==> src/rtl/svm_rom_sequencer.sv <==
// rtl/svm_rom_sequencer.sv - SVM ROM read sequencer: walks V/A support-row and alpha reads, returns aligned tags
//
// Purpose:
//   Accepts one classification request and issues the four ROM read phases
//   back to back (V_MM1, V_MM2, A_MM1, A_MM2), then a one-cycle DRAIN.
//   A one-stage tag register tracks the ROM's single-cycle read latency.
//
// Ports:
//   clk, rst             - clock, asynchronous active-high reset
//   in_valid / in_ready  - start request; ready only while idle
//   computing_*          - registered one-hot phase flags to the ROM wrapper
//   midx, comp_sidx      - support-row / alpha read indices (0 when not in use)
//   rd_valid, rd_phase,
//   rd_idx, rd_last      - tag of the data the ROM presents this cycle
//   done                 - pulse when the final A_MM2 read returns

module svm_rom_sequencer #(
   parameter  int LOG_SUP_WIDTH = 8,
   parameter  int LOG_MIDX      = 8,
   parameter  int V_MIDX_COUNT  = 64,
   parameter  int V_SUP_COUNT   = 64,
   parameter  int A_MIDX_COUNT  = 64,
   parameter  int A_SUP_COUNT   = 64,
   localparam int IDX_W = (LOG_MIDX > LOG_SUP_WIDTH) ? LOG_MIDX : LOG_SUP_WIDTH
) (
   input  logic                     clk,
   input  logic                     rst,
   input  logic                     in_valid,
   output logic                     in_ready,
   output logic                     computing_v_matmul1,
   output logic                     computing_v_matmul2,
   output logic                     computing_a_matmul1,
   output logic                     computing_a_matmul2,
   output logic [LOG_MIDX-1:0]      midx,
   output logic [LOG_SUP_WIDTH-1:0] comp_sidx,
   output logic                     rd_valid,
   output logic [1:0]               rd_phase,
   output logic [IDX_W-1:0]         rd_idx,
   output logic                     rd_last,
   output logic                     done
);

   typedef enum logic [2:0] {
      S_IDLE, S_V_MM1, S_V_MM2, S_A_MM1, S_A_MM2, S_DRAIN
   } state_t;

   // Terminal indices; a count of 2^width truncates to all-ones, so the
   // index wraps to 0 exactly on the terminal read.
   localparam logic [LOG_MIDX-1:0]      V_MIDX_LAST = LOG_MIDX'(V_MIDX_COUNT - 1);
   localparam logic [LOG_SUP_WIDTH-1:0] V_SUP_LAST  = LOG_SUP_WIDTH'(V_SUP_COUNT - 1);
   localparam logic [LOG_MIDX-1:0]      A_MIDX_LAST = LOG_MIDX'(A_MIDX_COUNT - 1);
   localparam logic [LOG_SUP_WIDTH-1:0] A_SUP_LAST  = LOG_SUP_WIDTH'(A_SUP_COUNT - 1);

   state_t                   r_state;
   logic [3:0]               r_flags;     // {a_mm2, a_mm1, v_mm2, v_mm1}
   logic                     r_in_ready;
   logic [LOG_MIDX-1:0]      r_midx;
   logic [LOG_SUP_WIDTH-1:0] r_sidx;
   logic                     r_rd_valid;
   logic [1:0]               r_rd_phase;
   logic [IDX_W-1:0]         r_rd_idx;
   logic                     r_rd_last;

   logic                     w_last;
   logic [1:0]               w_phase;
   logic [IDX_W-1:0]         w_idx;

   // Decode of the read being issued this cycle; feeds both the state
   // transitions and the tag register.
   always_comb begin
      w_last  = 1'b0;
      w_phase = 2'd0;
      w_idx   = '0;
      case (r_state)
         S_V_MM1: begin w_last = (r_midx == V_MIDX_LAST); w_phase = 2'd0; w_idx = IDX_W'(r_midx); end
         S_V_MM2: begin w_last = (r_sidx == V_SUP_LAST);  w_phase = 2'd1; w_idx = IDX_W'(r_sidx); end
         S_A_MM1: begin w_last = (r_midx == A_MIDX_LAST); w_phase = 2'd2; w_idx = IDX_W'(r_midx); end
         S_A_MM2: begin w_last = (r_sidx == A_SUP_LAST);  w_phase = 2'd3; w_idx = IDX_W'(r_sidx); end
         default: ;
      endcase
   end

   always_ff @(posedge clk or posedge rst) begin
      if (rst) begin
         r_state    <= S_IDLE;
         r_flags    <= 4'b0000;
         r_in_ready <= 1'b1;
         r_midx     <= '0;
         r_sidx     <= '0;
         r_rd_valid <= 1'b0;
         r_rd_phase <= 2'd0;
         r_rd_idx   <= '0;
         r_rd_last  <= 1'b0;
      end else begin
         r_rd_valid <= |r_flags;
         r_rd_phase <= w_phase;
         r_rd_idx   <= w_idx;
         r_rd_last  <= w_last;
         case (r_state)
            S_IDLE: begin
               if (in_valid) begin
                  r_state    <= S_V_MM1;
                  r_flags    <= 4'b0001;
                  r_in_ready <= 1'b0;
                  r_midx     <= '0;
               end
            end
            S_V_MM1: begin
               if (w_last) begin
                  r_state <= S_V_MM2;
                  r_flags <= 4'b0010;
                  r_midx  <= '0;
                  r_sidx  <= '0;
               end else begin
                  r_midx <= r_midx + 1'b1;
               end
            end
            S_V_MM2: begin
               if (w_last) begin
                  r_state <= S_A_MM1;
                  r_flags <= 4'b0100;
                  r_sidx  <= '0;
                  r_midx  <= '0;
               end else begin
                  r_sidx <= r_sidx + 1'b1;
               end
            end
            S_A_MM1: begin
               if (w_last) begin
                  r_state <= S_A_MM2;
                  r_flags <= 4'b1000;
                  r_midx  <= '0;
                  r_sidx  <= '0;
               end else begin
                  r_midx <= r_midx + 1'b1;
               end
            end
            S_A_MM2: begin
               if (w_last) begin
                  r_state <= S_DRAIN;
                  r_flags <= 4'b0000;
                  r_sidx  <= '0;
               end else begin
                  r_sidx <= r_sidx + 1'b1;
               end
            end
            S_DRAIN: begin
               r_state    <= S_IDLE;
               r_in_ready <= 1'b1;
            end
            default: begin
               r_state    <= S_IDLE;
               r_flags    <= 4'b0000;
               r_in_ready <= 1'b1;
               r_midx     <= '0;
               r_sidx     <= '0;
            end
         endcase
      end
   end

   assign in_ready            = r_in_ready;
   assign computing_v_matmul1 = r_flags[0];
   assign computing_v_matmul2 = r_flags[1];
   assign computing_a_matmul1 = r_flags[2];
   assign computing_a_matmul2 = r_flags[3];
   assign midx                = r_midx;
   assign comp_sidx           = r_sidx;
   assign rd_valid            = r_rd_valid;
   assign rd_phase            = r_rd_phase;
   assign rd_idx              = r_rd_idx;
   assign rd_last             = r_rd_last;
   // The final tag is the only one with phase 3 and last set, so done lands in DRAIN.
   assign done                = r_rd_valid & r_rd_last & (r_rd_phase == 2'd3);

endmodule
==> config.mk <==
export PLATFORM = asap7
export DESIGN_NAME = svm_rom_sequencer
export DESIGN_NICKNAME = d
export VERILOG_FILES = /design/src/rtl/svm_rom_sequencer.sv
export SDC_FILE = /design/constraint.sdc
export NUM_CORES = 1
export LEC_CHECK = 0
export ABC_AREA = 1
export BUFFER_PORTS_ARGS = -buffer_cell BUFx2_ASAP7_75t_R
export CAP_MARGIN = 20
export CORE_MARGIN = 2
export CORE_UTILIZATION = 50
export CORNER = WC
export CTS_CLUSTER_SIZE = 16
export DETAILED_ROUTE_END_ITERATION = 16
export GPL_ROUTABILITY_DRIVEN = 0
export PLACE_DENSITY = 0.78
export RECOVER_POWER = 25
export SLEW_MARGIN = 20
export SYNTH_ARGS = -nofsm -noshare
export SYNTH_HDL_FRONTEND = slang
export SYNTH_SLANG_ARGS = --single-unit
export TNS_END_PERCENT = 50
==> constraint.sdc <==
# times in ps, capacitances in fF
create_clock -name clk -period 994 [get_ports clk]
set_clock_uncertainty 20 [all_clocks]
set_input_delay 198.8 -clock clk [delete_from_list [all_inputs] [get_ports clk]]
set_output_delay 198.8 -clock clk [all_outputs]
set_load 5 [all_outputs]
== Word level (Yosys, flattened, before mapping) ==
Index checks and enable logic that the tools add are counted.
Operators by class
  add/sub/neg operators: 2
  equal/unequal tests: 14
  muxes and demuxes: 23
  bitwise gates (word level): 6
  reduce and logical (&&, ||, !) cells: 12
Operator list (count)
  $mux 8: 4
  $pmux 8 s4: 1
  $pmux 4 s6: 1
  $pmux 8 s3: 1
  $mux 4: 5
  $add 8x1->8 const B: 2
  $eq 8x6->1 const B: 2
  $pmux 8 s2: 1
  $mux 3: 5
  $pmux 3 s5: 1
  $ne 2x2->1 const B: 5
  $reduce_or 2->1: 4
  $reduce_or 4->1: 2
  $eq 3x2->1 const B: 2
  $eq 3x3->1 const B: 2
  $pmux 2 s3: 1
  $reduce_and 6->1: 1
  $reduce_and 5->1: 1
  $not 1->1: 4
  $pmux 1 s2: 2
  $reduce_and 2->1: 2
  $eq 3x1->1 const B: 1
  $logic_not 3->1: 1
  $reduce_and 3->1: 1
  other kinds (4): 5
Word-level totals
  bits in registers: 36

== Longest topological paths before layout ==
Gate-level depths: netlist (run 1).
  depth in word-level cells: 5
  depth in mapped cells: 10
  depth with buffers taken out: 9

== Worst setup path after synthesis (run 1) ==
No wires, ideal clock.
  kind: register to register
  start: reg r_sidx[2], in the netlist comp_sidx[2]
  end: reg r_sidx[1], in the netlist comp_sidx[1]
  library setup time: 41.9 ps
  arrival time: 413.8 ps
  data required time: 932.1 ps
  path slack: 518.2 ps
  cell stages (with the launch flop): 9
  buffers on the path: 0
  period minus slack after synthesis: 475.8 ps
  cells stage by stage: DFFASRHQNx1 -> INVx2 -> NAND2x1 -> NOR2x2 -> NAND2x2 -> OAI21x1 -> AOI21x1 -> NOR2x2 -> OAI22x1
Between the ends
  word-level cells in the longest chain between the ends: 4
RTL lines
  from (decl): line 58  | logic [LOG_SUP_WIDTH-1:0] r_sidx;
  from (signal assigned): line 125  | r_sidx <= r_sidx + 1'b1;
  from (signal assigned): line 144  | r_sidx <= r_sidx + 1'b1;
  $eq 8x6->1 (*): line 76, 78
  $pmux 1 s2 (*): line 74  | case (r_state)
  $mux 8 or $ne 2x1->1 (tied branches)
  $pmux 8 s3 or $reduce_and 2->1 (tied branches)
Every way passes the cells marked *; elsewhere a longest branch is shown, timed or not.
A chain may end at the register's enable or synchronous reset.

== Final worst setup path (run 1) ==
  start: reg r_state[2]
  end: reg r_sidx[5], in the netlist comp_sidx[5]
Between the ends
  word-level cells in the longest chain between the ends: 5
RTL lines
  from (decl): line 54  | state_t r_state;
  from (signal assigned): line 85  | r_state <= S_IDLE;
  from (signal assigned): line 102  | r_state <= S_V_MM1;
  from (signal assigned): line 110  | r_state <= S_V_MM2;
  $eq 3x2->1 (tied with other cells): line 74, 99
  $reduce_or 2->1 (no source line)
  $pmux 1 s2: line 74
  $mux 8 or $ne 2x1->1 (tied branches)
  $pmux 8 s3 or $reduce_and 2->1 (tied branches)
Several ways; a longest one is shown, not always the timed one.

==> results of run 1 <==
-- metrics by stage --
step | instance area [um2] | std cells | util (%) | hold WS [ps]
6_report | 38.2 | 362 | 60.7 | 61.5
5_1_grt | 38.2 | 362 | 60.7 | 65.0
4_1_cts | 38.1 | 360 | 60.5 | 61.5
3_5_place_dp | 37.4 | 352 | 59.4 | 62.7
3_3_place_gp | 37.4 | 352 | 59.4 | 62.9
2_1_floorplan | 34.5 | 273 | - | 59.0
-- logic make-up after synthesis --
family	count (synthesis)	share of synthesized area (%)
flip-flops	36	41.3
buffers and inverters	61	11.2
AO/OA/AOI/OAI	61	21.2
other	1	0.133
AND/OR/NAND/NOR	69	21.2
XOR/XNOR	10	4.86
-- area by class of cell --
class,instances,area [um2]
tap,58,1.69
multi-input combinational,140,15.6
fill,362,24.8
inverter,46,2.25
timing repair buffer,38,2.77
clock buffer,8,0.685
sequential,36,13.6
tie,36,1.57
-- cells in the mapped netlist, drive strengths merged --
| library cell | n |
|---|---|
| NOR3 | 4 |
| NAND2 | 23 |
| OR3 | 1 |
| AO22 | 1 |
| TIEHI | 1 |
| NAND3 | 5 |
| XNOR2 | 1 |
| AND3 | 4 |
| BUF | 15 |
| OAI22 | 10 |
| NOR2 | 26 |
| AOI21 | 6 |
| OA21 | 4 |
| OR4 | 1 |
| DFFASRHQN | 36 |
| OAI21 | 23 |
| AND4 | 1 |
| AO21 | 12 |
| OR2 | 1 |
| INV | 46 |
| AND2 | 3 |
| AO32 | 5 |
| XOR2 | 9 |
-- worst max-delay path, cell delays in order (launching register included) --
cell and delay, ps:
DFFASRHQNx1 197, INVx5 53, NOR2x2 40, NOR2x2 26, NAND2x2 23, OAI21x1 33
AOI21x1 90, NOR2x2 63, OAI22x1 30
-- layer usage --
layer | wire, um | GRT usage, %
M4 | 53 | 1.84
M2 | 237 | 11.8
M7 | 0 | 0
M5 | 14 | 1.04
M3 | 313 | 10.5
M6 | 0 | 0
-- power groups by stage --
stage	Clock (mW)	Sequential, mW	Combinational (mW)
floorplan	0	0.0443	0.0836
detailed placement	0	0.0502	0.0899
global route	0.0196	0.0500	0.0946
CTS	0.0186	0.0493	0.0900
finish	0.0186	0.0494	0.0900
global placement	0	0.0499	0.0891
-- registers in the layout (all words and copies together), names as in the netlist --
signal and flops:
r_state 3, comp_sidx 8, midx 8, rd_idx 8
rd_phase 2, rd_valid 1, r_flags 4, in_ready 1
rd_last 1
-- final timing paths --
| check | endpoint | slack (ps) | cells after the start |
|---|---|---|---|
| setup reg to reg | comp_sidx[5] | 377 | 8 |
| hold reg to reg | r_flags[0] | 62 | 1 |
| hold / removal | r_flags[0] | 62 | 1 |
| setup / recovery | comp_sidx[5] | 377 | 8 |
| max in group asynchronous | comp_sidx[2] | 614 | 4 |
| min in group asynchronous | rd_valid | 130 | 2 |
==> flow_metrics.py, run 1 <==
metrics = {
    "setup_path": {
        "r2r_start": "r_state[2]",
        "crit_start": "r_state[2]",
        "worstPathRequired_ps": 1015,
        "cp-end-kind": "flop",
        "path_max_fanout": 16,
        "cp.arrival_ps": 638,
        "startpoint_type": "flop",
        "critPathKind": "flop to flop",
    },
    "synth": {
        "synth_largest_area_cell": "DFFASRHQNx1",
        "ys_warn_count": 1,
        "yosysUniqueCellTypes": 31,
        "ys_ff_latch": 36,
        "synth_top_area_share_pct": 41.3,
        "syn-cell-area_um2": 33.0,
        "syn_area_per_cell_um2": 0.139,
        "synthTopCellsByArea": "DFFASRHQNx1 (41%), OAI21x1 (8.1%), NAND2x1 (5.8%), NOR2x1 (5.8%), INVx1 (4.9%)",
        "seq_area_frac_synth_pct": 41.3,
        "syn-instance-count": 238,
    },
    "die": {
        "io_pins": 37,
        "die_area_um2": 147,
        "die_w_um": 12.1,
        "rows": 29,
        "die_h_um": 12.1,
        "initial_core_util_pct": 52.4,
        "core-area_um2": 63.0,
    },
    "sta": {
        "period_share_pct": 62.0,
        "fmax_mhz": 1620,
        "period_minus_slack_ps": 617,
        "maxSlewHeadroom_pct": 22.8,
        "fin_tns_setup_ps": 0,
        "tightest_slew_ps": 247,
        "setup_violations": 0,
        "slew_viol_final": 0,
        "setup_ws_ps": 377,
        "rsz0062_at_grt": "no",
        "hold_viol_final": 0,
    },
    "layout": {
        "diodes": 0,
        "layout_common_cells": "BUFx2 (45), INVx1 (37), DFFASRHQNx1 (36), TIEHIx1 (36), OAI21x1 (23)",
        "final_common_cell": "BUFx2",
        "area_delta_synth_final_pct": 15.9,
        "drive_above_1_share_pct": 25.7,
        "final_nets": 306,
    },
    "place": {
        "post-place-ws_ps": 390,
        "io_buffers": 36,
        "place_hpwl_um": 493,
    },
    "grt": {
        "grt_pass1_vias": 2033,
        "grt_max_degree": 37,
        "grt_use_total_pct": 5.21,
        "overflow": 0,
        "grt_first_pass_wirelength_mm": 1.01,
    },
    "route": {
        "drc": 0,
        "firstDrtPassIters": 3,
        "drtIter0Drc": 55,
        "wirelength_um": 619,
        "routedWlPerCell_um": 1.71,
        "vias": 2208,
        "antenna_left": 0,
        "avgViaCountPerCell": 6.10,
    },
    "clock_network": {
        "cts_hold_buf": 0,
        "cts_buffers": 5,
        "cts_tree": "built",
        "cts_num_sinks": 36,
        "cts_resized": 0,
        "clk_latency_ps": 77,
        "cts_max_level": 2,
        "cts_setup_buffers": 0,
        "clk_pin_slew_ps": 49,
        "cts-root-buf": "BUFx2",
        "clockBufferDepth": 2,
    },
    "power_and_ir_drop": {
        "powerDensity_mw_per_mm2": 4130,
        "seqPwrFrac_pct": 31.3,
        "leakage_nw": 392,
        "p_clk_share_pct": 11.8,
        "power_uw": 158,
        "netSwitchingPower_uw": 82.3,
        "switching_share_pct": 52.1,
        "p_comb_share_pct": 57.0,
        "p_int_uw": 75.3,
        "ir_drop_mv": 1.09,
    },
    "min_path": {
        "holdCritPathClass": "flop to flop",
        "worstHoldStart": "r_flags[0]",
    },
    "job": {
        "maxCapViolations": 0,
    },
    "status": {
        "outcome": "completed",
    },
}
No activity file was read; power rests on OpenSTA's default activity.
==> run 2, diff against run 1 <==
Clock period 994 ps to 587 ps, I/O delays scaled along.
==> run 2 against run 1 <==
Cell count grew 0.28%. Worst setup slack lost 340 ps. Design area is 0.50% higher. Die area stayed put. Critical path type unchanged. First-iteration DRC count is 44% lower. Non-clock buffer count rose by 1. Critical endpoint unchanged. Count of clock-buffer cells in the layout is 1 lower.
==> flow_metrics.py, run 2 (synthesized netlist as in run 1, its figures left out) <==
metrics = {
    "sta": {
        "fmax_mhz": 1830,
        "maxSlewHeadroom_pct": 48.2,
        "slew_viol_final": 0,
        "setup_violations": 0,
        "fin_tns_setup_ps": 0,
        "hold_viol_final": 0,
        "tightest_slew_ps": 166,
        "period_minus_slack_ps": 545,
        "period_share_pct": 92.9,
        "rsz0062_at_grt": "no",
    },
    "clock_network": {
        "clockBufferDepth": 2,
        "cts_hold_buf": 0,
        "cts-root-buf": "BUFx2",
        "cts_max_level": 2,
        "cts_setup_buffers": 0,
        "cts_num_sinks": 36,
        "clk_latency_ps": 78,
        "cts_tree": "built",
        "cts_buffers": 5,
        "cts_resized": 0,
        "clk_pin_slew_ps": 51,
    },
    "power_and_ir_drop": {
        "switching_share_pct": 51.6,
        "netSwitchingPower_uw": 139,
        "p_comb_share_pct": 57.2,
        "seqPwrFrac_pct": 30.0,
        "p_clk_share_pct": 12.8,
        "ir_drop_mv": 1.91,
        "p_int_uw": 130,
        "powerDensity_mw_per_mm2": 7020,
        "leakage_nw": 396,
    },
    "min_path": {
        "holdCritPathClass": "input port to asynchronous set/reset pin",
    },
    "route": {
        "avgViaCountPerCell": 5.92,
        "drc": 0,
        "antenna_left": 0,
        "drtIter0Drc": 31,
        "routedWlPerCell_um": 1.64,
        "firstDrtPassIters": 2,
        "vias": 2149,
        "wirelength_um": 597,
    },
    "grt": {
        "overflow": 0,
        "grt_use_total_pct": 5.03,
        "grt_pass1_vias": 1994,
        "grt_first_pass_wirelength_um": 978,
        "grt_max_degree": 37,
    },
    "status": {
        "outcome": "completed",
    },
    "layout": {
        "drive_above_1_share_pct": 25.9,
        "final_util_pct": 61.0,
        "diodes": 0,
        "fill_cells": 380,
        "final_common_cell": "BUFx2",
        "final_nets": 307,
        "layout_common_cells": "BUFx2 (43), INVx1 (37), DFFASRHQNx1 (36), TIEHIx1 (36), OAI21x1 (23)",
        "area_delta_synth_final_pct": 16.4,
    },
    "die": {
        "initial_core_util_pct": 52.4,
        "die_w_um": 12.1,
        "die_area_um2": 147,
        "die_h_um": 12.1,
        "rows": 29,
        "io_pins": 37,
        "core-area_um2": 63.0,
    },
    "setup_path": {
        "path_max_fanout": 10,
        "cp-end-kind": "flop",
        "startpoint_type": "flop",
        "reg2reg_depth": 7,
        "critPathKind": "flop to flop",
        "cp.arrival_ps": 569,
        "worstPathRequired_ps": 611,
    },
    "place": {
        "io_buffers": 36,
        "place_hpwl_um": 488,
    },
    "job": {
        "maxCapViolations": 0,
    },
}
run 2: cell types whose count changed in the layout (fill, tap and decap cells not counted), sizes merged:
cell / change
INV: +1
run 2: final timing paths:
check	to	startpoint	slack, ps
worst max-delay path	comp_sidx[5]	r_state[0]	42
worst min-delay path	rd_last	rst	20
worst max register to register	comp_sidx[5]	r_state[0]	42
worst min register to register	r_flags[0]	r_flags[0]	61
max in group asynchronous	in_ready	rst	385
min in group clk	r_flags[0]	r_flags[0]	61
run 2: layer usage:
| metal | wire [um] | track usage (%) | up-vias |
|---|---|---|---|
| M3 | 289 | 10.0 | 103 |
| M7 | 0 | 0 | - |
| M5 | 18 | 1.48 | 0 |
| M1 | - | - | 847 |
| M6 | 0 | 0 | 0 |
| M2 | 237 | 11.0 | 1175 |
| M4 | 52 | 1.92 | 24 |
run 2: area by class of cell:
cell class              count  area [um2]  share of cell area, %
multi-input cells         140        15.6                   40.7
flip-flops and latches     36        13.6                   35.5
repair buffers             39        2.86                   7.44
inverters                  46        2.25                   5.84
well taps                  58        1.69                   4.40
tie cells                  36        1.57                   4.10
clock buffers               7       0.714                   1.86
clock inverters             1      0.0729                  0.190
run 2: power by group through the flow:
stage	clock [mW]	sequential (mW)	combinational, mW
2_1_floorplan	0	0.0749	0.141
3_3_place_gp	0	0.0820	0.154
3_5_place_dp	0	0.0824	0.155
4_1_cts	0.0349	0.0809	0.156
5_1_grt	0.0365	0.0821	0.162
6_report	0.0346	0.0809	0.154
run 2: critical path, cell delays in order (launching register included):
cell	delay (ps)
DFFASRHQNx1	155
INVx3	51
AOI21x1	24
NOR2x1	22
NOR2x1	51
AOI21x1	92
NOR2x2	62
OAI22x1	31
run 2: stage by stage:
step                worst slack, ps  hold slack (ps)  cell area (um2)  power, mW  instances
global route                   23.0             14.2             38.4      0.281        363
CTS                            41.6             61.7             38.3      0.271        361
finish                         41.9             19.5             38.4      0.270        363
global placement               62.7             62.5             37.5      0.236        353
floorplan                       111             59.0             34.5      0.216        273
detailed placement             51.4             63.0             37.5      0.238        353
==> run 3, diff against run 2 <==
Settings changed: ABC_AREA 1 to 0.
==> run 3 against run 2 <==
The flow now finishes with violations (slew limit). First-iteration DRC count increased to 3.5 times the previous value. Design area is 9.4% lower. Flip-flop and latch count unchanged. Largest cell class is now flip-flops and latches. Largest power group is now sequential cells.
==> flow_metrics.py, run 3 <==
metrics = {
    "setup_path": {
        "path_cells": "OR3x1 -> OR5x1 -> AND2x4 -> AO21x2 -> AO21x1 -> AO21x2",
        "slowest_delay_ps": 131,
        "cpMostUsedCell": "AO21x2",
        "worstPathRequired_ps": 639,
        "slowest_stage": "DFFASRHQNx1",
        "cp.arrival_ps": 534,
        "cp-end-kind": "flop",
        "rrSetupSlack_ps": 105,
        "critPathKind": "flop to flop",
        "startpoint_type": "flop",
        "critical-path-top-delay-family": "simple AND/OR/NAND/NOR gates",
        "path_max_fanout": 8,
        "crit_buf_inv": 0,
    },
    "clock_network": {
        "cts_tree": "built",
        "cts-root-buf": "BUFx2",
        "clockBufferDepth": 2,
        "cts_resized": 0,
        "clk_pin_slew_ps": 48,
        "cts_setup_buffers": 0,
        "cts_num_sinks": 36,
        "cts_buffers": 5,
        "clk_latency_ps": 77,
        "cts_max_level": 2,
        "cts_hold_buf": 0,
    },
    "layout": {
        "final_nets": 288,
        "layout_common_cells": "BUFx2 (47), INVx1 (39), DFFASRHQNx1 (36), TIEHIx1 (36), AO21x1 (19)",
        "area_delta_synth_final_pct": 18.7,
        "final_util_pct": 63.2,
        "final_common_cell": "BUFx2",
        "drive_above_1_share_pct": 29.8,
        "stdcell_count": 339,
        "diodes": 0,
    },
    "synth": {
        "async_flop_share_pct": 100,
        "synth_top_area_share_pct": 46.5,
        "yosysMostFrequentCell": "INVx1",
        "synth_common_cells": "INVx1 (39), DFFASRHQNx1 (36), AO21x1 (19)",
        "syn-cell-area_um2": 29.3,
        "ys_warn_count": 1,
        "ys_ff_latch": 36,
        "synth_ff_type": "DFFASRHQNx1",
        "syn-instance-count": 219,
        "yosysUniqueCellTypes": 30,
        "syn_area_per_cell_um2": 0.134,
        "synthTopCellsByArea": "DFFASRHQNx1 (47%), INVx1 (5.8%), AO21x1 (5.7%), AO32x1 (5.2%), BUFx2 (3.5%)",
        "synth_largest_area_cell": "DFFASRHQNx1",
        "seq_area_frac_synth_pct": 46.5,
    },
    "die": {
        "io_pins": 37,
        "core-area_um2": 55.1,
        "rows": 27,
        "initial_core_util_pct": 53.2,
        "die_area_um2": 136,
        "die_h_um": 11.7,
        "die_w_um": 11.7,
    },
    "sta": {
        "slew_viol_final": 27,
        "period_minus_slack_ps": 482,
        "rsz0062_at_grt": "no",
        "tightest_slew_ps": 340,
        "hold_viol_final": 0,
        "fmax_mhz": 2070,
        "period_share_pct": 82.2,
        "fin_tns_setup_ps": 0,
        "setup_violations": 0,
        "maxSlewHeadroom_pct": -6.27,
    },
    "route": {
        "avgViaCountPerCell": 6.50,
        "antenna_left": 0,
        "vias": 2205,
        "drtIter0Drc": 110,
        "wirelength_um": 594,
        "drc": 0,
        "routedWlPerCell_um": 1.75,
        "firstDrtPassIters": 3,
    },
    "place": {
        "io_buffers": 36,
        "placed_cells": 332,
        "place_hpwl_um": 467,
    },
    "grt": {
        "grt_max_degree": 27,
        "grt_pass1_vias": 1976,
        "grt_use_total_pct": 5.50,
        "overflow": 0,
        "grt_first_pass_wirelength_um": 978,
    },
    "power_and_ir_drop": {
        "ir_drop_mv": 0.641,
        "leakage_nw": 427,
        "power_uw": 71.2,
        "powerDensity_mw_per_mm2": 2040,
    },
    "status": {
        "outcome": "finished, violations left",
        "violations": "slew limit",
    },
    "min_path": {
        "holdCritPathClass": "flop to flop",
    },
    "job": {
        "maxCapViolations": 0,
    },
}
run 3: cell types whose count changed in the layout (fill, tap and decap cells not counted), sizes merged, moves of 6 or more:
cell and delta:
NOR2 -20, NAND2 -18, OAI21 -15, AO21 +10, OAI22 -9, OR3 +9, XOR2 -9, AO32 +8
AND3 +7, OA21 +6
run 3: metrics by stage:
stage | cell area, um2 | hold WS [ps] | setup WS (ps)
floorplan | 30.9 | 63.8 | 130
global placement | 34.1 | 68.2 | 121
detailed placement | 34.1 | 69.2 | 117
CTS | 34.8 | 54.4 | 109
global route | 34.8 | 70.2 | 96.9
finish | 34.8 | 67.7 | 105
run 3: kinds of logic after synthesis:
logic type	synth area share (%)
AO/OA/AOI/OAI	23.4
XOR/XNOR	1.64
buffers and inverters	11.6
flip-flops	46.5
other	0.149
AND/OR/NAND/NOR	16.7
run 3: cell type report:
| cell class | instances | area [um2] |
|---|---|---|
| Clock buffer | 7 | 0.714 |
| Tie cell | 36 | 1.57 |
| Tap cell | 54 | 1.57 |
| Sequential cell | 36 | 13.6 |
| Timing Repair Buffer | 42 | 3.06 |
| Fill cell | 302 | 20.3 |
| Inverter | 44 | 2.00 |
| Multi-Input combinational cell | 120 | 12.2 |
run 3: per-layer routing:
| metal | wire length, um | track usage (%) | vias to the layer above |
|---|---|---|---|
| M7 | 0 | 0 | - |
| M5 | 28 | 2.02 | 0 |
| M4 | 51 | 1.91 | 37 |
| M6 | 0 | 0 | 0 |
| M2 | 214 | 11.6 | 1204 |
| M3 | 299 | 11.2 | 137 |
| M1 | - | - | 827 |
run 3: worst paths after layout:
kind / depth (start not counted) / end / startpoint
max reg2reg: 6 / comp_sidx[6] / midx[3]
max in group asynchronous: 3 / r_flags[2] / rst
min in group asynchronous: 2 / comp_sidx[5] / rst
max: 6 / comp_sidx[6] / midx[3]
min: 1 / comp_sidx[5] / comp_sidx[5]
min reg2reg: 1 / comp_sidx[5] / comp_sidx[5]
run 3: report_power, final:
part	total (mW)	internal [mW]	switching [mW]
Clock	0.0328	0.0157	0.0170
Combinational	0.00315	0.000288	0.00252
Sequential	0.0353	0.0352	0
